This run uses the ASAP7 PDK with modified .lib files. The gates' delay, capacitance and power values were changed, so the results differ from those of the original ASAP7. The other PDK files (.lef, .gds, wire RC) are unchanged.

## config.mk

```make
export PLATFORM = asap7
export DESIGN_NAME = mlp_feature_packer
export DESIGN_NICKNAME = d
export VERILOG_FILES = /design/src/rtl/mlp_feature_packer.sv
export SDC_FILE = /design/constraint.sdc
export NUM_CORES = 1
export LEC_CHECK = 0
export BUFFER_PORTS_ARGS = -buffer_cell BUFx2_ASAP7_75t_R
export CORE_MARGIN = 1.2
export CORE_UTILIZATION = 40
export CORNER = TC
export CTS_CLUSTER_DIAMETER = 20
export DETAILED_ROUTE_END_ITERATION = 10
export PLACE_DENSITY_LB_ADDON = 0.08
export SYNTH_ARGS = -nofsm -noshare
export SYNTH_HDL_FRONTEND = slang
export SYNTH_SLANG_ARGS = --single-unit
export TC_NLDM_LIB_FILES = /design/modified/asap7sc7p5t_AO_RVT_TT_nldm_211120.lib /design/modified/asap7sc7p5t_INVBUF_RVT_TT_nldm_220122.lib /design/modified/asap7sc7p5t_OA_RVT_TT_nldm_211120.lib /design/modified/asap7sc7p5t_SIMPLE_RVT_TT_nldm_211120.lib /design/modified/asap7sc7p5t_SEQ_RVT_TT_nldm_220123.lib
```

## constraint.sdc

```tcl
# times in ps, capacitances in fF
create_clock -name clk -period 680 [get_ports clk]
set_input_delay 102 -clock clk [delete_from_list [all_inputs] [get_ports clk]]
set_output_delay 102 -clock clk [all_outputs]
set_load 5 [all_outputs]
```

## src/rtl/mlp_feature_packer.sv

```systemverilog
// Serial 4-bit feature packer and settle/capture sequencer for the combinational MLP classifier.
// Latency: the result is valid SETTLE_CYC cycles after the last beat. Backpressure: feat_ready is low outside LOAD, and the result holds until res_ready.
module mlp_feature_packer #(
  parameter int NUM_FEAT   = 11,
  parameter int FEAT_W     = 4,
  parameter int CLS_W      = 3,
  parameter int SETTLE_CYC = 2,
  parameter int CNT_W      = 16
) (
  input  logic                       clk,
  input  logic                       rst,
  input  logic                       feat_valid,
  output logic                       feat_ready,
  input  logic [FEAT_W-1:0]          feat_data,
  input  logic                       feat_last,
  output logic [NUM_FEAT*FEAT_W-1:0] clf_inp,
  input  logic [CLS_W-1:0]           clf_out,
  output logic                       res_valid,
  input  logic                       res_ready,
  output logic [CLS_W-1:0]           res_class,
  output logic                       frame_err,
  output logic [CNT_W-1:0]           frame_cnt
);

  localparam int IDX_W = (NUM_FEAT > 1) ? $clog2(NUM_FEAT) : 1;
  localparam int SC_W  = (SETTLE_CYC > 1) ? $clog2(SETTLE_CYC) : 1;
  localparam logic [IDX_W-1:0] LAST_IDX   = IDX_W'(NUM_FEAT - 1);
  localparam logic [SC_W-1:0]  SETTLE_END = SC_W'(SETTLE_CYC - 1);

  typedef enum logic [1:0] {LOAD, SETTLE, HOLD} state_t;

  state_t           state;
  logic [IDX_W-1:0] idx;
  logic [SC_W-1:0]  settle_cnt;
  logic             beat;

  assign beat = feat_valid && feat_ready;

  always_ff @(posedge clk) begin
    if (rst) begin
      state      <= LOAD;
      idx        <= '0;
      settle_cnt <= '0;
      clf_inp    <= '0;
      res_class  <= '0;
      res_valid  <= 1'b0;
      feat_ready <= 1'b0;
      frame_err  <= 1'b0;
      frame_cnt  <= '0;
    end else begin
      frame_err <= 1'b0;
      case (state)
        LOAD: begin
          feat_ready <= 1'b1;
          if (beat) begin
            for (int k = 0; k < NUM_FEAT; k++) begin
              if (idx == IDX_W'(k)) clf_inp[k*FEAT_W +: FEAT_W] <= feat_data;
            end
            if (idx == LAST_IDX) begin
              idx <= '0;
              if (feat_last) begin
                state      <= SETTLE;
                settle_cnt <= '0;
                feat_ready <= 1'b0;
              end else begin
                // Long frame: the whole frame is discarded.
                frame_err <= 1'b1;
              end
            end else if (feat_last) begin
              // Short frame: restart at beat 0 without clearing stale nibbles.
              idx       <= '0;
              frame_err <= 1'b1;
            end else begin
              idx <= idx + 1'b1;
            end
          end
        end
        SETTLE: begin
          settle_cnt <= settle_cnt + 1'b1;
          if (settle_cnt == SETTLE_END) begin
            res_class <= clf_out;
            res_valid <= 1'b1;
            state     <= HOLD;
          end
        end
        HOLD: begin
          if (res_ready) begin
            frame_cnt  <= frame_cnt + 1'b1;
            res_valid  <= 1'b0;
            feat_ready <= 1'b1;
            state      <= LOAD;
          end
        end
        default: state <= LOAD;
      endcase
    end
  end

endmodule

```

## asap7_excerpts/config.mk

```make
# Some lines of asap7/config.mk
# The design's config.mk overrides what is set with ?=.
export DONT_USE_CELLS          = *x1p*_ASAP7* *xp*_ASAP7*
export DONT_USE_CELLS          += SDF* ICG*
export IO_PLACER_H             ?= M4
export IO_PLACER_V             ?= M5
export MIN_ROUTING_LAYER       ?= M2
export MIN_CLK_ROUTING_LAYER   ?= M4
export MAX_ROUTING_LAYER       ?= M7
```

## asap7_excerpts/tech.lef

```lef
# Some lines of asap7/lef/asap7_tech_1x_201209.lef
LAYER M1
  TYPE ROUTING ;
  DIRECTION VERTICAL ;
  PITCH 0.036 ;
  WIDTH 0.018 ;
END M1
LAYER M2
  TYPE ROUTING ;
  DIRECTION HORIZONTAL ;
  WIDTH 0.018 ;
  PITCH 0.045 0.036 ;
END M2
LAYER M3
  TYPE ROUTING ;
  DIRECTION VERTICAL ;
  PITCH 0.036 ;
  WIDTH 0.018 ;
END M3
LAYER M4
  TYPE ROUTING ;
  DIRECTION HORIZONTAL ;
  PITCH 0.048 ;
  WIDTH 0.024 ;
END M4
LAYER M5
  TYPE ROUTING ;
  DIRECTION VERTICAL ;
  PITCH 0.048 ;
  WIDTH 0.024 ;
END M5
LAYER M6
  TYPE ROUTING ;
  DIRECTION HORIZONTAL ;
  PITCH 0.064 ;
  WIDTH 0.032 ;
END M6
LAYER M7
  TYPE ROUTING ;
  DIRECTION VERTICAL ;
  PITCH 0.064 ;
  WIDTH 0.032 ;
  TYPE ROUTING ;
  DIRECTION VERTICAL ;
END M7
# Some lines of asap7/lef/asap7sc7p5t_28_R_1x_220121a.lef
SITE asap7sc7p5t
  CLASS CORE ;
  SIZE 0.054 BY 0.270 ;
END asap7sc7p5t
```

## asap7_excerpts/setRC.tcl

```tcl
# Some lines of asap7/setRC.tcl
# kohm/um and fF/um, for estimates until the routed wires are extracted.
set_layer_rc -layer M2 -resistance 4.62311E-02 -capacitance 1.84542E-01
set_layer_rc -layer M3 -resistance 3.63251E-02 -capacitance 1.53955E-01
set_layer_rc -layer M4 -resistance 2.03083E-02 -capacitance 1.89434E-01
set_layer_rc -layer M5 -resistance 1.93005E-02 -capacitance 1.71593E-01
set_layer_rc -layer M6 -resistance 1.18619E-02 -capacitance 1.76146E-01
set_layer_rc -layer M7 -resistance 1.25311E-02 -capacitance 1.47030E-01
set_wire_rc -signal -resistance 3.23151E-02 -capacitance 1.73323E-01
set_wire_rc -clock -resistance 5.13971E-02 -capacitance 1.44549E-01
```

## asap7_excerpts/modified/cells.lib

```liberty
/* modified .lib (not the original values) */
/* An excerpt, not the whole library; the values are the modified ones that the flow read. Cells:
   for some kinds of gate, the type with the most instances after synthesis of run 1. Some cells of
   the worst setup path after layout of run 1 are included. Some of that path's arcs have their
   delay table, with only the index points near the path's slews and loads. Further tables are
   examples, with their first few index points only. All files have the units and conditions of the
   first. Everything else is left out. */
/* /design/modified/asap7sc7p5t_AO_RVT_TT_nldm_211120.lib (modified) */
library (asap7sc7p5t_AO_RVT_TT_nldm_211120) {
  delay_model : table_lookup;
  capacitive_load_unit (1,ff);
  leakage_power_unit : "1pW";
  time_unit : "1ps";
  voltage_unit : "1V";
  input_threshold_pct_fall : 50;
  input_threshold_pct_rise : 50;
  nom_voltage : 0.7;
  output_threshold_pct_fall : 50;
  output_threshold_pct_rise : 50;
  slew_lower_threshold_pct_fall : 10;
  slew_lower_threshold_pct_rise : 10;
  slew_upper_threshold_pct_fall : 90;
  slew_upper_threshold_pct_rise : 90;
  lu_table_template (delay_template_7x7_x1) {
    variable_1 : input_net_transition;
    variable_2 : total_output_net_capacitance;
  }
  cell (AO21x1_ASAP7_75t_R) {
    area : 0.08748;
    leakage_power () {
      value : 105.56;
    }
    pin (Y) {
      direction : output;
      function : "(A1 * A2) + (B)";
      max_capacitance : 46.08;
      timing () {
        related_pin : "A1";
        timing_sense : positive_unate;
        timing_type : combinational;
        cell_rise (delay_template_7x7_x1) {
          index_1 ("5, 10, 20");
          index_2 ("0.72, 1.44");
          values ( \
            "14.1359, 16.9105", \
            "15.0752, 17.8484", \
            "16.8006, 19.5767" \
          );
        }
      }
    }
    pin (A1) {
      direction : input;
      capacitance : 0.556025;
      rise_capacitance : 0.556025;
      fall_capacitance : 0.547479;
    }
    pin (A2) {
      direction : input;
      capacitance : 0.57002;
      rise_capacitance : 0.57002;
      fall_capacitance : 0.56961;
    }
    pin (B) {
      direction : input;
      capacitance : 0.570737;
      rise_capacitance : 0.56451;
      fall_capacitance : 0.570737;
    }
  }
}
/* /design/modified/asap7sc7p5t_INVBUF_RVT_TT_nldm_220122.lib (modified) */
library (asap7sc7p5t_INVBUF_RVT_TT_nldm_211120) {
  lu_table_template (delay_template_7x7_x1) {
    variable_1 : input_net_transition;
    variable_2 : total_output_net_capacitance;
  }
  power_lut_template (power_template_7x7_x1) {
    variable_1 : input_transition_time;
    variable_2 : total_output_net_capacitance;
  }
  cell (BUFx2_ASAP7_75t_R) {
    area : 0.0729;
    leakage_power () {
      value : 144.612;
    }
    pin (Y) {
      direction : output;
      function : "A";
      max_capacitance : 92.16;
      timing () {
        related_pin : "A";
        timing_sense : positive_unate;
        timing_type : combinational;
        cell_fall (delay_template_7x7_x1) {
          index_1 ("40, 80");
          index_2 ("1.44, 2.88, 5.76");
          values ( \
            "36.6283, 40.4401, 46.8339", \
            "47.3722, 51.4791, 58.202" \
          );
        }
      }
    }
    pin (A) {
      direction : input;
      capacitance : 0.496879;
      rise_capacitance : 0.496879;
      fall_capacitance : 0.496834;
    }
  }
  cell (INVx1_ASAP7_75t_R) {
    area : 0.04374;
    leakage_power () {
      value : 43.9966;
    }
    pin (Y) {
      direction : output;
      function : "!A";
      max_capacitance : 46.08;
      timing () {
        related_pin : "A";
        timing_sense : negative_unate;
        timing_type : combinational;
        cell_fall (delay_template_7x7_x1) {
          index_1 ("20, 40, 80");
          index_2 ("2.88, 5.76");
          values ( \
            "19.3218, 29.0818", \
            "25.8124, 36.8015", \
            "34.8564, 49.4996" \
          );
        }
      }
      internal_power () {
        related_pin : "A";
        rise_power (power_template_7x7_x1) {
          index_1 ("5, 10, 20");
          index_2 ("0.72, 1.44");
          values ( \
            "0.193306, 0.198364", \
            "0.184817, 0.189588", \
            "0.18184, 0.184857" \
          );
        }
      }
    }
    pin (A) {
      direction : input;
      capacitance : 0.743914;
      rise_capacitance : 0.743914;
      fall_capacitance : 0.743576;
    }
  }
}
/* /design/modified/asap7sc7p5t_OA_RVT_TT_nldm_211120.lib (modified) */
library (asap7sc7p5t_OA_RVT_TT_nldm_211120) {
  lu_table_template (delay_template_7x7_x1) {
    variable_1 : input_net_transition;
    variable_2 : total_output_net_capacitance;
  }
  power_lut_template (power_template_7x7_x1) {
    variable_1 : input_transition_time;
    variable_2 : total_output_net_capacitance;
  }
  cell (OA211x2_ASAP7_75t_R) {
    area : 0.11664;
    leakage_power () {
      value : 82.3919;
    }
    pin (Y) {
      direction : output;
      function : "(A1 * B * C) + (A2 * B * C)";
      max_capacitance : 92.16;
      timing () {
        related_pin : "A1";
        timing_sense : positive_unate;
        timing_type : combinational;
        cell_rise (delay_template_7x7_x1) {
          index_1 ("5, 10");
          index_2 ("1.44, 2.88");
          values ( \
            "21.6208, 25.0617", \
            "22.7789, 26.224" \
          );
        }
      }
      internal_power () {
        related_pin : "C";
        when : "(!A1 * A2 * B)";
        rise_power (power_template_7x7_x1) {
          index_1 ("5, 10, 20");
          index_2 ("1.44, 2.88");
          values ( \
            "0.20617, 0.212942", \
            "0.20401, 0.210935", \
            "0.202472, 0.208866" \
          );
        }
      }
    }
    pin (A1) {
      direction : input;
      capacitance : 0.434402;
      rise_capacitance : 0.429979;
      fall_capacitance : 0.434402;
    }
    pin (A2) {
      direction : input;
      capacitance : 0.460048;
      rise_capacitance : 0.459819;
      fall_capacitance : 0.460048;
    }
    pin (B) {
      direction : input;
      capacitance : 0.350493;
      rise_capacitance : 0.350493;
      fall_capacitance : 0.344919;
    }
    pin (C) {
      direction : input;
      capacitance : 0.359964;
      rise_capacitance : 0.359964;
      fall_capacitance : 0.352312;
    }
  }
}
/* /design/modified/asap7sc7p5t_SIMPLE_RVT_TT_nldm_211120.lib (modified) */
library (asap7sc7p5t_SIMPLE_RVT_TT_nldm_211120) {
  lu_table_template (delay_template_7x7_x1) {
    variable_1 : input_net_transition;
    variable_2 : total_output_net_capacitance;
  }
  cell (AND3x1_ASAP7_75t_R) {
    area : 0.08748;
    leakage_power () {
      value : 70.532;
    }
    pin (Y) {
      direction : output;
      function : "(A * B * C)";
      max_capacitance : 46.08;
      timing () {
        related_pin : "A";
        timing_sense : positive_unate;
        timing_type : combinational;
        cell_rise (delay_template_7x7_x1) {
          index_1 ("5, 10");
          index_2 ("0.72, 1.44");
          values ( \
            "27.598, 32.3639", \
            "29.2307, 34.0562" \
          );
        }
      }
    }
    pin (A) {
      direction : input;
      capacitance : 0.548472;
      rise_capacitance : 0.547865;
      fall_capacitance : 0.548472;
    }
    pin (B) {
      direction : input;
      capacitance : 0.514304;
      rise_capacitance : 0.514304;
      fall_capacitance : 0.503224;
    }
    pin (C) {
      direction : input;
      capacitance : 0.51363;
      rise_capacitance : 0.51363;
      fall_capacitance : 0.501528;
    }
  }
  cell (NAND2x1_ASAP7_75t_R) {
    area : 0.08748;
    leakage_power () {
      value : 47.4425;
    }
    pin (Y) {
      direction : output;
      function : "(!A) + (!B)";
      max_capacitance : 46.08;
      timing () {
        related_pin : "A";
        timing_sense : negative_unate;
        timing_type : combinational;
        cell_rise (delay_template_7x7_x1) {
          index_1 ("5, 10, 20");
          index_2 ("0.72, 1.44");
          values ( \
            "11.7261, 15.0757", \
            "13.6645, 17.124", \
            "17.7983, 21.1926" \
          );
        }
      }
    }
    pin (A) {
      direction : input;
      capacitance : 1.03969;
      rise_capacitance : 1.03969;
      fall_capacitance : 1.00167;
    }
    pin (B) {
      direction : input;
      capacitance : 1.03985;
      rise_capacitance : 1.03829;
      fall_capacitance : 1.03985;
    }
  }
  cell (NOR2x1_ASAP7_75t_R) {
    area : 0.08748;
    leakage_power () {
      value : 58.2646;
    }
    pin (Y) {
      direction : output;
      function : "(!A * !B)";
      max_capacitance : 46.08;
      timing () {
        related_pin : "A";
        timing_sense : negative_unate;
        timing_type : combinational;
        cell_rise (delay_template_7x7_x1) {
          index_1 ("5, 10, 20");
          index_2 ("0.72, 1.44, 2.88");
          values ( \
            "10.9205, 14.2217, 20.7252", \
            "12.6897, 16.017, 22.5543", \
            "15.4987, 19.2011, 25.7735" \
          );
        }
      }
    }
    pin (A) {
      direction : input;
      capacitance : 0.901224;
      rise_capacitance : 0.867369;
      fall_capacitance : 0.901224;
    }
    pin (B) {
      direction : input;
      capacitance : 0.915462;
      rise_capacitance : 0.915462;
      fall_capacitance : 0.913239;
    }
  }
  cell (OR3x1_ASAP7_75t_R) {
    area : 0.08748;
    leakage_power () {
      value : 67.1748;
    }
    pin (Y) {
      direction : output;
      function : "(A) + (B) + (C)";
      max_capacitance : 46.08;
      timing () {
        related_pin : "A";
        timing_sense : positive_unate;
        timing_type : combinational;
        cell_rise (delay_template_7x7_x1) {
          index_1 ("5, 10");
          index_2 ("0.72, 1.44");
          values ( \
            "15.3004, 18.8197", \
            "17.2275, 20.7401" \
          );
        }
      }
    }
    pin (A) {
      direction : input;
      capacitance : 0.615169;
      rise_capacitance : 0.615169;
      fall_capacitance : 0.612988;
    }
    pin (B) {
      direction : input;
      capacitance : 0.575184;
      rise_capacitance : 0.563413;
      fall_capacitance : 0.575184;
    }
    pin (C) {
      direction : input;
      capacitance : 0.575482;
      rise_capacitance : 0.562612;
      fall_capacitance : 0.575482;
    }
  }
  cell (XNOR2x2_ASAP7_75t_R) {
    area : 0.16038;
    leakage_power () {
      value : 267.287;
    }
    pin (Y) {
      direction : output;
      function : "(A * B) + (!A * !B)";
      max_capacitance : 92.16;
      timing () {
        related_pin : "A";
        timing_sense : positive_unate;
        timing_type : combinational;
        when : "B";
        cell_rise (delay_template_7x7_x1) {
          index_1 ("5, 10");
          index_2 ("1.44, 2.88");
          values ( \
            "20.78, 24.287", \
            "21.8756, 25.3821" \
          );
        }
      }
    }
    pin (A) {
      direction : input;
      capacitance : 0.855936;
      rise_capacitance : 0.852186;
      fall_capacitance : 0.855936;
    }
    pin (B) {
      direction : input;
      capacitance : 0.827506;
      rise_capacitance : 0.827506;
      fall_capacitance : 0.735478;
    }
  }
}
/* /design/modified/asap7sc7p5t_SEQ_RVT_TT_nldm_220123.lib (modified) */
library (asap7sc7p5t_SEQ_RVT_TT_nldm_220123) {
  lu_table_template (delay_template_7x7) {
    variable_1 : input_net_transition;
    variable_2 : total_output_net_capacitance;
  }
  power_lut_template (passive_power_template_7x1) {
    variable_1 : input_transition_time;
  }
  cell (DFFHQNx1_ASAP7_75t_R) {
    area : 0.2916;
    leakage_power () {
      value : 202.169;
    }
    pin (QN) {
      direction : output;
      function : "IQN";
      max_capacitance : 46.08;
      timing () {
        related_pin : "CLK";
        timing_sense : non_unate;
        timing_type : rising_edge;
        cell_rise (delay_template_7x7) {
          index_1 ("20, 40");
          index_2 ("5.76, 11.52");
          values ( \
            "88.1327, 114.84", \
            "94.2396, 120.962" \
          );
        }
      }
    }
    pin (CLK) {
      direction : input;
      capacitance : 0.408273;
      rise_capacitance : 0.408042;
      fall_capacitance : 0.408273;
      internal_power () {
        when : "(!D * !QN)";
        fall_power (passive_power_template_7x1) {
          index_1 ("5, 10, 20");
          values ( \
            "1.00995, 1.00391, 0.993531" \
          );
        }
      }
    }
    pin (D) {
      direction : input;
      capacitance : 0.480587;
      rise_capacitance : 0.480587;
      fall_capacitance : 0.477907;
    }
    ff (IQN,IQNN) {
      clocked_on : "CLK";
      next_state : "!D";
    }
  }
}
```

# results with the modified .lib
## Word level (Yosys, flattened, before mapping)

Index checks and enable logic that the tools add are counted.

| word-level totals | value |
|---|---|
| register bits | 73 |
| output and inout port bits | 66 |
| logic and storage cells | 88 |

| operators by class | value |
|---|---|
| add/sub/neg operators | 3 |
| equal/unequal tests | 17 |
| muxes and demuxes | 22 |
| bitwise operators | 2 |
| reductions and logical operators | 25 |

Operators by type and width:

| operator | count |
|---|---|
| $reduce_and 3->1 | 12 |
| $add 16x1->16 const B | 1 |
| $eq 4x3->1 const B | 4 |
| $eq 4x4->1 const B | 3 |
| $mux 1 | 11 |
| $mux 2 | 5 |
| $ne 2x2->1 const B | 5 |
| $eq 4x2->1 const B | 2 |
| $mux 4 | 2 |
| $reduce_and 2->1 | 4 |
| $pmux 1 s2 | 3 |
| $pmux 2 s3 | 1 |
| $reduce_bool 2->1 | 3 |
| $reduce_and 5->1 | 1 |
| $add 4x1->4 const B | 1 |
| $eq 4x1->1 const B | 1 |
| $logic_not 4->1 | 1 |
| $reduce_and 4->1 | 1 |
| $reduce_or 3->1 | 1 |
| $eq 2x1->1 const B | 1 |
| $eq 2x2->1 const B | 1 |
| $logic_not 2->1 | 1 |
| $not 1->1 | 2 |
| $add 1x1->1 const B | 1 |
| $logic_and 1x1->1 | 1 |

## Longest topological paths before layout

Gate-level depths: netlist of run 1.

| depth | value |
|---|---|
| depth in word-level cells | 4 |
| gate-level depth with buffers | 7 |
| gate-level depth less buffers | 4 |

## Worst setup path before layout of run 1

OpenSTA, ideal clock, no wires.

| timing path | value |
|---|---|
| path kind | input to register |
| start point | in feat_valid |
| end point | reg clf_inp[17] |
| setup time | 6.1 ps |
| arrival | 314.4 ps |
| required time | 673.9 ps |
| path slack | 359.6 ps |
| stages on the path | 7 |
| buffers on the path | 3 |
| cells stage by stage | BUFx6f INVx1 OR5x1 BUFx6f OR3x1 OA211x2 BUFx3 |

| between the ends | value |
|---|---|
| word-level cells in the longest chain between the ends | 2 |

RTL lines:

| item | line | text |
|---|---|---|
| start, declared | 12 | `input logic feat_valid,` |
| $logic_and 1x1->1 | 37 | `assign beat = feat_valid && feat_ready;` |
| $reduce_and 3->1 (no line) | - |  |
| end signal, assigned by index | 57 | `if (idx == IDX_W'(k)) clf_inp[k*FEAT_W +: FEAT_W] <= feat_data;` |
| end, declared | 16 | `output logic [NUM_FEAT*FEAT_W-1:0] clf_inp,` |

No other way between the ends.
A chain may end at the register's enable or synchronous reset.

## Worst setup path in the final report of run 1

| timing path | value |
|---|---|
| start point | reg frame_cnt[3] |
| end point | out frame_cnt[3] |

RTL lines:

| item | line | text |
|---|---|---|
| start, declared | 22 | `output logic [CNT_W-1:0] frame_cnt` |
| start signal, assigned | 88 | `frame_cnt <= frame_cnt + 1'b1;` |

No word-level cell between the ends.

## The excerpt's cells in the synthesized netlist of run 1

Cells by type:

| cell type | count | area (um^2) |
|---|---|---|
| INVx1 | 77 | 3.368 |
| DFFHQNx1 | 73 | 21.287 |
| OA211x2 | 46 | 5.365 |
| BUFx2 | 41 | 2.989 |
| AO21x1 | 32 | 2.799 |
| OR3x1 | 24 | 2.100 |
| NAND2x1 | 20 | 1.750 |
| NOR2x1 | 18 | 1.575 |
| AND3x1 | 11 | 0.962 |
| XNOR2x2 | 3 | 0.481 |
| types not in the excerpt (19) | 98 | 10.600 |
| all cells | 443 | 53.275 |

## Slew, load and delay along the final worst setup path of run 1

With extracted wires. A load is pins plus wire; the timer also models wire resistance, so a delay can differ from the table's value at that load.

| launch | value |
|---|---|
| path kind | register to output |
| launch clock arrival | 75.9 ps |

Arcs:

| cell type | pins | edges | input wire delay (ps) | input slew (ps) | fanout | output load (fF) | cell delay (ps) |
|---|---|---|---|---|---|---|---|
| DFFHQNx1 | CLK -> QN | rise -> rise | 0.0 | 25.6 | 8 | 6.18 | 91.4 |
| INVx1 | A -> Y | rise -> fall | 0.7 | 74.8 | 6 | 4.45 | 41.2 |
| BUFx2 | A -> Y | fall -> fall | 0.4 | 51.2 | 1 | 5.20 | 48.5 |

| at the end point | value |
|---|---|
| arrival | 258.6 ps |
| required time | 578.0 ps |
| path slack | 319.4 ps |

# results with the modified .lib
==> results of run 1 <==
## layout by cell type, fill, tap and decap left out
cell type and count:
BUFx10 2, AND2x4 1, BUFx3 1, DFFHQNx1 73, AND5x1 9, OAI21x1 3
AOI211x1 2, AO31x2 1, OA21x2 6, NAND2x1 20, AND4x1 6, OA211x2 46
AOI21x1 3, INVx1 77, NOR2x1 18, INVx2 1, BUFx4 9, XNOR2x2 3
BUFx8 4, AND2x2 6, BUFx2 78, NAND2x2 1, OR5x1 8, AND3x1 11
OR2x2 9, OR4x1 7, NOR3x1 2, AO32x1 1, OR3x1 24, AO21x1 32
AND5x2 1
## cell usage after synthesis, types with 7 or more instances
| library cell | n |
|---|---|
| INVx1 | 77 |
| BUFx2 | 41 |
| OR5x1 | 8 |
| BUFx3 | 26 |
| OA211x2 | 46 |
| OR4x1 | 7 |
| NAND2x1 | 20 |
| OR3x1 | 24 |
| AND5x1 | 9 |
| AO21x1 | 32 |
| DFFHQNx1 | 73 |
| AND3x1 | 11 |
| OR2x2 | 9 |
| NOR2x1 | 18 |
## registers in the layout, indices dropped and copies added, names as in the netlist, 2 cells and up
| register | cells |
|---|---|
| clf_inp | 44 |
| frame_cnt | 16 |
| idx | 4 |
| res_class | 3 |
| state | 2 |
## per-layer routing
layer  GRT usage [%]  vias to the layer above
M1                 -                     1478
M2              15.3                     1911
M3              11.6                      166
M4              2.49                       53
M5              3.50                        0
M6                 0                        0
M7                 0                        -
## worst max-delay path, stage by stage (launching register included)
cell and delay [ps]:
DFFHQNx1 91, INVx1 41, BUFx2 49
## how the worst max path moves through the flow
stage	startpoint	end	depth (start not counted)
2_1_floorplan	feat_valid	clf_inp[17]	7
3_3_place_gp	rst	clf_inp[12]	4
3_5_place_dp	rst	clf_inp[19]	4
4_1_cts	frame_cnt[3]	frame_cnt[3]	2
5_1_grt	frame_cnt[3]	frame_cnt[3]	2
6_report	frame_cnt[3]	frame_cnt[3]	2
## metrics by stage
stage | std cells | worst slack, ps
floorplan | 443 | 360
global placement | 533 | 244
detailed placement | 533 | 240
CTS | 549 | 317
global route | 549 | 302
finish | 549 | 319
## cell families (layout without fill, tap and decap cells)
kind of cell,count (synthesis),count (layout),synth area share [%]
AND/OR/NAND/NOR,123,123,22.4
flip-flops,73,73,40.0
XOR/XNOR,3,3,0.903
AO/OA/AOI/OAI,94,94,19.1
buffers and inverters,150,172,17.7
## report_power, final
group          internal, mW  leakage [nW]  switching [mW]
registers             0.224          14.1        0.000933
clock network        0.0755          2.87          0.0389
logic               0.00532          29.6         0.00835
## area by class of cell
cell class              instances  area [um^2]
inverters                      78         3.43
fillers                       709         72.3
repair buffers                 78         5.70
multi-input cells             220         22.6
well taps                      84         2.45
clock buffers                  16         2.10
flip-flops and latches         73         21.3
==> out/qor.csv, run 1 <==
stage,metric,value,unit
run_status,status,completed,
route,first_iter_violations,48,
die,die_w,13.9,um
synth,synth-main-ff-cell,DFFHQNx1,
global_routing,grt_pass1_vias,3423,
clock_network,htreeDepth,3,
timing,layout_worst_path_cycle_share,53.0,%
timing,whs,50.8,ps
synth,ys_warn_count,1,
route,m2_length,462,um
setup_path,start_kind,register,
global_routing,grt_usage,6.66,%
setup_path,rrSetupSlack,330,ps
timing,setup-violations-final,0,
setup_path,arrival,259,ps
route,drt-vias-per-instance,6.57,
min_path,holdPathEnd,res_class[2],
min_path,min_path_cells,2,
global_routing,grt_max_degree,46,
setup_path,r2r_start,state[0],
route,routed-via-count,3608,
global_routing,grt_pass1_wl,1650,um
clock_network,cts_tree,built,
job,max_cap_viol_count,0,
clock_network,cts_buffer_depth,2,
min_path,hold_class,input pin to register,
cells_and_area,final_net_count,472,
setup_path,endpoint_kind,primary output,
synth,async_reset_ff_share,0,%
setup_path,r2r_end,frame_cnt[13],
placement,place_congestion,0.516,
setup_path,r2r_cells,4,
placement,place_area,55.4,um^2
power_and_ir_drop,p_leak,46.6,nW
placement,io_buffers,77,
clock_network,holdBufCountCts,0,
timing,drv_slew,0,
die,fp.dieH,13.9,um
synth,yosysSeqAreaShare,40.0,%
synth,synth.area.top_cells,"DFFHQNx1, OA211x2, INVx1",
setup_path,critical_path_peak_fanout,8,
clock_network,clock-root-buffer,BUFx4,
cells_and_area,final_area,57.5,um^2
setup_path,worstPathRequired,578,ps
timing,timing.fmax,2770,MHz
synth,ys_seq_elements,73,
synth,netlist.area_leader.share,40.0,%
die,row_count,42,
synth,synth_top_cell_by_area,DFFHQNx1,
timing,worst_slew_pin_slew,268,ps
cells_and_area,drive_gt1_share,36.3,%
synth,synth.avg_cell_area,0.120,um^2
route,dr_wl_m4,70,um
min_path,hp-start,clf_out[2],
die,ios,78,
power_and_ir_drop,ir_worst_vdd,0.00147,V
timing,rsz0062_at_grt,no,
die,coreArea,130,um^2
timing,finClkSkew,4.13,ps
power_and_ir_drop,p_per_area,6140,mW/mm^2
route,drc,0,
timing,finalHoldViolations,0,
clock_network,cts.sink_count,73,
timing,fin_tns_setup,0,ps
synth,yosysUniqueCellTypes,29,
clock_network,clk_pin_slew,26,ps
clock_network,post-cts-setup-buffer-count,0,
route,routedWlPerCell,1.87,um
clock_network,cts_buffers,9,
die,die_area,194,um^2
clock_network,cts_resized,0,
synth,syn_nets,455,
die,start_util,41.0,%
clock_network,clock_latency,76,ps
route,wl_m3,441,um
route,drt_wl_total,1030,um
route,postRouteAntennaNets,0,
route,top_layer,M5,
placement,dp_hpwl,732,um
setup_path,critical_path_class,register to primary output,
global_routing,gr-total-overflow,0,
timing,worst_slew_margin_rel,16.2,%
synth,synthCells,443,
timing,fin_crit,361,ps
cells_and_area,diodes,0,
cells_and_area,final_util,44.3,%
power_and_ir_drop,total_power,353,uW
route,drt_pre_antenna_iters,3,
cells_and_area,area_delta_synth_final,7.99,%
synth,synth_area,53.3,um^2
No activity file was read; power rests on OpenSTA's default activity.
==> run 2, diff against run 1 <==
- ABC_AREA: not set -> 1
- clock period: 680 -> 357 ps (I/O delays scaled with it)
# results with the modified .lib
==> run 2 against run 1 <==
Non-clock buffer count is 9 higher. Wire length is 1.4% higher. Register-to-register slack worse by 300 ps. Clock power is 46% higher. Flip-flop and latch count stayed put. First-iteration DRC count is 77% higher.
==> out/qor.csv, run 2 <==
stage,metric,value,unit,change
run_status,status,completed,,
timing,worst_slew_margin_rel,37.7,%,+22 points
route,drc,0,,unchanged
synth,synth_commonest_cells,"INVx1, DFFHQNx1, NOR2x1",,
clock_network,clock_latency,75,ps,about the same
setup_path,crit_slowest_cell,DFFHQNx1,,
route,postRouteAntennaNets,0,,unchanged
die,coreArea,132,um^2,+1.9%
synth,yosysSeqAreaShare,38.6,%,-1.4 points
setup_path,endpoint_kind,register,,
clock_network,clk_pin_slew,24,ps,about the same
synth,synth-main-ff-cell,DFFHQNx1,,
cells_and_area,final_common_cell,INVx1,,
timing,worst_slew_pin_slew,199,ps,-68.8 ps
timing,finalWorstSetupSlack,26.8,ps,-293 ps
synth,ys_warn_count,1,,unchanged
timing,fin_tns_setup,0,ps,unchanged
power_and_ir_drop,p_leak,49.4,nW,+6.0%
cells_and_area,final_area,63.5,um^2,+10%
cells_and_area,fill_cells,742,,+4.7%
route,first_iter_violations,85,,+77%
placement,dp_slack,24.6,ps,-216 ps
power_and_ir_drop,power.switching,95.8,uW,+99%
timing,drv_slew,0,,unchanged
cells_and_area,largest_register_ffs,44,,unchanged
global_routing,grt_usage,6.68,%,+0.018 points
synth,ys_seq_elements,73,,unchanged
power_and_ir_drop,power_frac_seq,67.8,%,+4.1 points
route,drt-vias-per-instance,6.18,,-6.0%
power_and_ir_drop,internal-power,537,uW,+76%
synth,syn_nets,452,,-0.66%
clock_network,cts_buffer_depth,2,,unchanged
global_routing,gr-total-overflow,0,,unchanged
global_routing,grt_pass1_vias,3644,,+6.5%
clock_network,cts_tree,built,,
global_routing,grt_pass1_wl,1690,um,+2.5%
die,die_area,200,um^2,+3.0%
setup_path,worstPathRequired,419,ps,-159 ps
setup_path,critical_path_peak_fanout,11,,+3
timing,whs,8.78,ps,-42.0 ps
timing,finalHoldViolations,0,,unchanged
synth,synth.area.top_cells,"DFFHQNx1, AOI21x1, AOI211x1",,
setup_path,start_kind,register,,
global_routing,grt_max_degree,38,,-17%
clock_network,clock-root-buffer,BUFx4,,
setup_path,crit_buf_inv,1,,-1
clock_network,cts.sink_count,73,,unchanged
cells_and_area,layoutNonFillerInstCount,603,,+9.8%
synth,synth_top_cell_by_area,DFFHQNx1,,
cells_and_area,largest-register,clf_inp,,
power_and_ir_drop,clockPowerShare,26.4,%,-6.0 points
die,fp.dieH,14.1,um,+1.5%
cells_and_area,final_cell_mix,"INVx1, BUFx2, DFFHQNx1",,
timing,timing.fmax,3030,MHz,
power_and_ir_drop,netSwitchingFraction,15.1,%,+1.5 points
setup_path,max_stage_delay,78,ps,-13 ps
power_and_ir_drop,p_per_area,9960,mW/mm^2,+62%
timing,layout_worst_path_cycle_share,92.5,%,
die,start_util,41.7,%,+0.70 points
clock_network,htreeDepth,3,,unchanged
cells_and_area,drive_gt1_share,30.1,%,-6.3 points
timing,finClkSkew,3.73,ps,-0.399 ps
die,row_count,42,,unchanged
power_and_ir_drop,total_power,632,uW,+79%
placement,io_buffers,77,,unchanged
placement,dp_cells,585,,+9.8%
placement,place_congestion,0.523,,+1.3%
cells_and_area,area_delta_synth_final,15.0,%,
route,routedWlPerCell,1.73,um,-7.7%
min_path,hold_class,input pin to register,,
synth,yosysUniqueCellTypes,27,,-6.9%
synth,synthCells,440,,-0.68%
clock_network,cts_buffers,9,,unchanged
synth,synth_area,55.2,um^2,+3.6%
job,max_cap_viol_count,0,,unchanged
setup_path,crit_family,simple AND/OR/NAND/NOR gates,,
timing,setup-violations-final,0,,unchanged
power_and_ir_drop,pwr-share-comb,5.8,%,+1.9 points
timing,fin_crit,330,ps,
synth,synth_most_common_cell,INVx1,,
cells_and_area,diodes,0,,unchanged
synth,netlist.area_leader.share,38.6,%,-1.4 points
cells_and_area,final_net_count,528,,+12%
placement,dp_hpwl,765,um,+4.5%
synth,async_reset_ff_share,0,%,unchanged
route,drt_wl_total,1040,um,+1.4%
synth,synth.avg_cell_area,0.125,um^2,+4.3%
route,drt_pre_antenna_iters,2,,-1
placement,place_area,61.7,um^2,+11%
die,ios,78,,unchanged
setup_path,arrival,392,ps,+134 ps
timing,rsz0062_at_grt,no,,
route,routed-via-count,3727,,+3.3%
clock_network,cts_resized,0,,unchanged
setup_path,critical_path_class,register to register,,
power_and_ir_drop,ir_worst_vdd,0.00294,V,+100%
die,die_w,14.1,um,+1.5%
setup_path,path_cells,INVx2 > NOR2x2 > NAND2x2 > NOR2x2 > NAND2x2 > NOR2x1 > NOR2x1,,
cells_and_area,final_util,48.0,%,+3.7 points
cells_and_area,largestRegisters,"clf_inp (44), frame_cnt (16), idx (4)",,
-- run 2: cell count changes after synthesis, sizes merged, moves of 6 or more --
cell | previous run | this run
BUF | 72 | 22
OA211 | 46 | 5
NOR2 | 18 | 58
AOI21 | 3 | 38
AOI211 | 2 | 24
OR3 | 24 | 2
INV | 78 | 95
AND5 | 10 | 0
OAI21 | 3 | 13
NAND2 | 21 | 29
OR2 | 9 | 1
OR5 | 8 | 0
AND4 | 6 | 0
OA21 | 6 | 12
-- run 2: tightest hold or removal path: cells and delay by family --
family / cells / cell delay [ps]
simple gates: 2 / 26
buf+inv: 1 / 22
-- run 2: cell families (layout without fill, tap and decap cells) --
kind of cell | Yosys count | after routing | share of synthesized area, %
simple gates | 126 | 126 | 22.9
compound gates | 124 | 124 | 27.0
buf+inv | 117 | 196 | 11.6
flops | 73 | 73 | 38.6
-- run 2: area by class of cell --
| type | instances | area, um^2 | share of cell area [%] |
|---|---|---|---|
| multi-input cells | 250 | 27.5 | 43.4 |
| flip-flops and latches | 73 | 21.3 | 33.5 |
| repair buffers | 87 | 6.43 | 10.1 |
| inverters | 95 | 4.29 | 6.75 |
| well taps | 84 | 2.45 | 3.86 |
| clock buffers | 14 | 1.49 | 2.34 |
-- run 2: layer usage --
metal  GRT usage [%]  vias to the layer above  wire length [um]  part of all wire, %
M1                 -                     1541                 -                    -
M2              15.3                     1988               455                   44
M3              12.0                      151               457                   44
M4              2.73                       47                88                  8.4
M5              2.83                        0                40                  3.8
M6                 0                        0                 0                    0
M7                 0                        -                 0                    0
-- run 2: path summary, 6_finish.rpt --
check | from | end | slack (ps) | cells after the start
worst max register to register | state[0] | clf_inp[29] | 27 | 7
worst min register to register | clf_inp[26] | clf_inp[26] | 66 | 3
worst max-delay path | state[0] | clf_inp[29] | 27 | 7
worst min-delay path | feat_data[3] | clf_inp[31] | 9 | 3
-- run 2: what timing repair did --
action,in CTS,in global routing
hold endpoints to repair,4,0
hold buffers,4,0
setup buffers,0,0
-- run 2: power by group through the flow --
| stage | Clock [mW] | Combinational, mW | Sequential (mW) |
|---|---|---|---|
| after floorplan | 0 | 0.0312 | 0.447 |
| after global placement | 0 | 0.0359 | 0.447 |
| after detailed placement | 0 | 0.0360 | 0.447 |
| after CTS | 0.171 | 0.0370 | 0.429 |
| after global routing | 0.179 | 0.0384 | 0.429 |
| final | 0.167 | 0.0365 | 0.429 |
==> run 3, diff against run 2 <==
- CTS_BUF_LIST: not set -> BUFx8_ASAP7_75t_R BUFx16f_ASAP7_75t_R
# results with the modified .lib
==> run 3 against run 2 <==
Sequential share of layout area fell by 0.15 points. First-iteration DRC count rose by 5.9%. Critical path depth did not move. Sequential power barely moved. Worst setup slack improved by 2.6 ps. Die area did not move. Clock skew fell by 1.2 ps. Total power rose by 8.2%. Clock-buffer cell count fell by 3. Register-to-register slack improved by 3 ps. Global-route usage barely moved.
==> out/qor.csv, run 3 (same netlist as run 2, synthesis figures left out) <==
stage,metric,value,unit,change
timing,worst_slew_margin_rel,37.5,%,-0.20 points
global_routing,top_usage_layer,M2,,
clock_network,cts_buffers,9,,unchanged
global_routing,gr-total-overflow,0,,unchanged
timing,fin_crit,328,ps,-2.62 ps
global_routing,grt_pass1_vias,3626,,-0.49%
route,routed-via-count,3716,,-0.30%
setup_path,start_kind,register,,
setup_path,path_cells,INVx2 > NOR2x2 > NAND2x2 > NOR2x2 > NAND2x2 > NOR2x1 > NOR2x1,,
placement,dp_hpwl,765,um,unchanged
global_routing,grt_usage,6.68,%,+0.0071 points
route,postRouteAntennaNets,0,,unchanged
clock_network,cts.sink_count,73,,unchanged
timing,rsz0062_at_grt,no,,
global_routing,use_m2,15.4,%,+0.055 points
global_routing,grt_max_degree,38,,unchanged
run_status,status,completed,,
clock_network,clk_pin_slew,17,ps,-7 ps
setup_path,max_stage_delay,76,ps,-3 ps
setup_path,crit_family,simple AND/OR/NAND/NOR gates,,
cells_and_area,diodes,0,,unchanged
cells_and_area,final_net_count,524,,-0.76%
die,die_w,14.1,um,unchanged
setup_path,critical_path_class,register to register,,
timing,finalHoldViolations,0,,unchanged
route,first_iter_violations,90,,+5.9%
timing,fin_tns_setup,0,ps,unchanged
cells_and_area,largestRegisters,"clf_inp (44), frame_cnt (16), idx (4)",,
global_routing,m4_usage,2.65,%,-0.080 points
clock_network,clock-root-buffer,BUFx8,,
setup_path,arrival,378,ps,-14 ps
setup_path,crit_buf_inv,1,,unchanged
job,max_cap_viol_count,0,,unchanged
cells_and_area,final_util,48.2,%,+0.21 points
cells_and_area,area_delta_synth_final,15.5,%,
power_and_ir_drop,ir_worst_vdd,0.00350,V,+19%
setup_path,crit_slowest_cell,DFFHQNx1,,
power_and_ir_drop,p_per_area,10700,mW/mm^2,+7.7%
global_routing,grt_pass1_wl,1690,um,unchanged
clock_network,htreeDepth,3,,unchanged
die,row_count,42,,unchanged
timing,worst_slew_pin_slew,200,ps,+0.640 ps
clock_network,cts_tree,built,,
clock_network,cts_buffer_depth,2,,unchanged
cells_and_area,drive_gt1_share,28.9,%,-1.1 points
clock_network,cts_resized,0,,unchanged
placement,io_buffers,77,,unchanged
setup_path,endpoint_kind,register,,
timing,finClkSkew,2.55,ps,-1.18 ps
setup_path,critical_path_peak_fanout,11,,unchanged
clock_network,holdBufCountCts,0,,-4
die,fp.dieH,14.1,um,unchanged
cells_and_area,largest-register,clf_inp,,
die,coreArea,132,um^2,unchanged
route,drt_wl_total,1040,um,-0.48%
setup_path,worstPathRequired,408,ps,-11 ps
route,routedWlPerCell,1.73,um,+0.18%
die,die_area,200,um^2,unchanged
die,ios,78,,unchanged
cells_and_area,final_common_cell,INVx1,,
route,drc,0,,unchanged
route,drt_pre_antenna_iters,2,,unchanged
timing,layout_worst_path_cycle_share,91.8,%,-0.73 points
die,start_util,41.7,%,unchanged
power_and_ir_drop,p_leak,50.1,nW,+1.4%
clock_network,post-cts-setup-buffer-count,0,,unchanged
cells_and_area,final_cell_mix,"INVx1, BUFx2, DFFHQNx1",,
min_path,hold_class,input pin to register,,
route,drt-vias-per-instance,6.20,,+0.37%
timing,drv_slew,0,,unchanged
timing,setup-violations-final,0,,unchanged
global_routing,use_m3,12.0,%,unchanged
cells_and_area,largest_register_ffs,44,,unchanged
timing,timing.fmax,3050,MHz,+0.80%
clock_network,clock_latency,64,ps,-11 ps
placement,place_congestion,0.523,,unchanged
[run 3: final timing paths]
path,slack [ps],start,cells after the start,end
worst max-delay path,29,state[0],7,clf_inp[29]
worst min-delay path,9,feat_last,2,idx[2]
worst max register to register,29,state[0],7,clf_inp[29]
worst min register to register,66,clf_inp[26],3,clf_inp[26]
[run 3: area by class of cell]
| class | instances | area (um^2) |
|---|---|---|
| repair buffers | 83 | 6.14 |
| fillers | 741 | 68.5 |
| flip-flops and latches | 73 | 21.3 |
| clock inverters | 3 | 0.131 |
| multi-input cells | 250 | 27.5 |
| inverters | 95 | 4.29 |
| clock buffers | 11 | 1.92 |
| well taps | 84 | 2.45 |
[run 3: metal layers]
metal / up-vias / wire length, um
M7: - / 0
M6: 0 / 0
M5: 0 / 41
M4: 47 / 85
M3: 151 / 454
M2: 1985 / 455
M1: 1533 / -
[run 3: stage by stage]
step                instance area, um^2  hold WS [ps]  power, mW  setup slack (ps)  cells
floorplan                          55.2          52.7      0.478              72.1    440
global placement                   61.7          65.9      0.483              32.1    585
detailed placement                 61.7          66.7      0.484              24.6    585
CTS                                63.7          7.52      0.688              28.0    599
global route                       63.7          5.94      0.697              12.6    599
finish                             63.7          9.26      0.684              29.4    599
[run 3: power breakdown]
| group | switching, mW | total [mW] | internal [mW] | leakage [nW] |
|---|---|---|---|---|
| sequential | 0.00131 | 0.432 | 0.431 | 14.1 |
| clock | 0.0758 | 0.216 | 0.140 | 2.85 |
| combinational | 0.0231 | 0.0356 | 0.0125 | 33.1 |
| total | 0.100 | 0.684 | 0.584 | 50.1 |
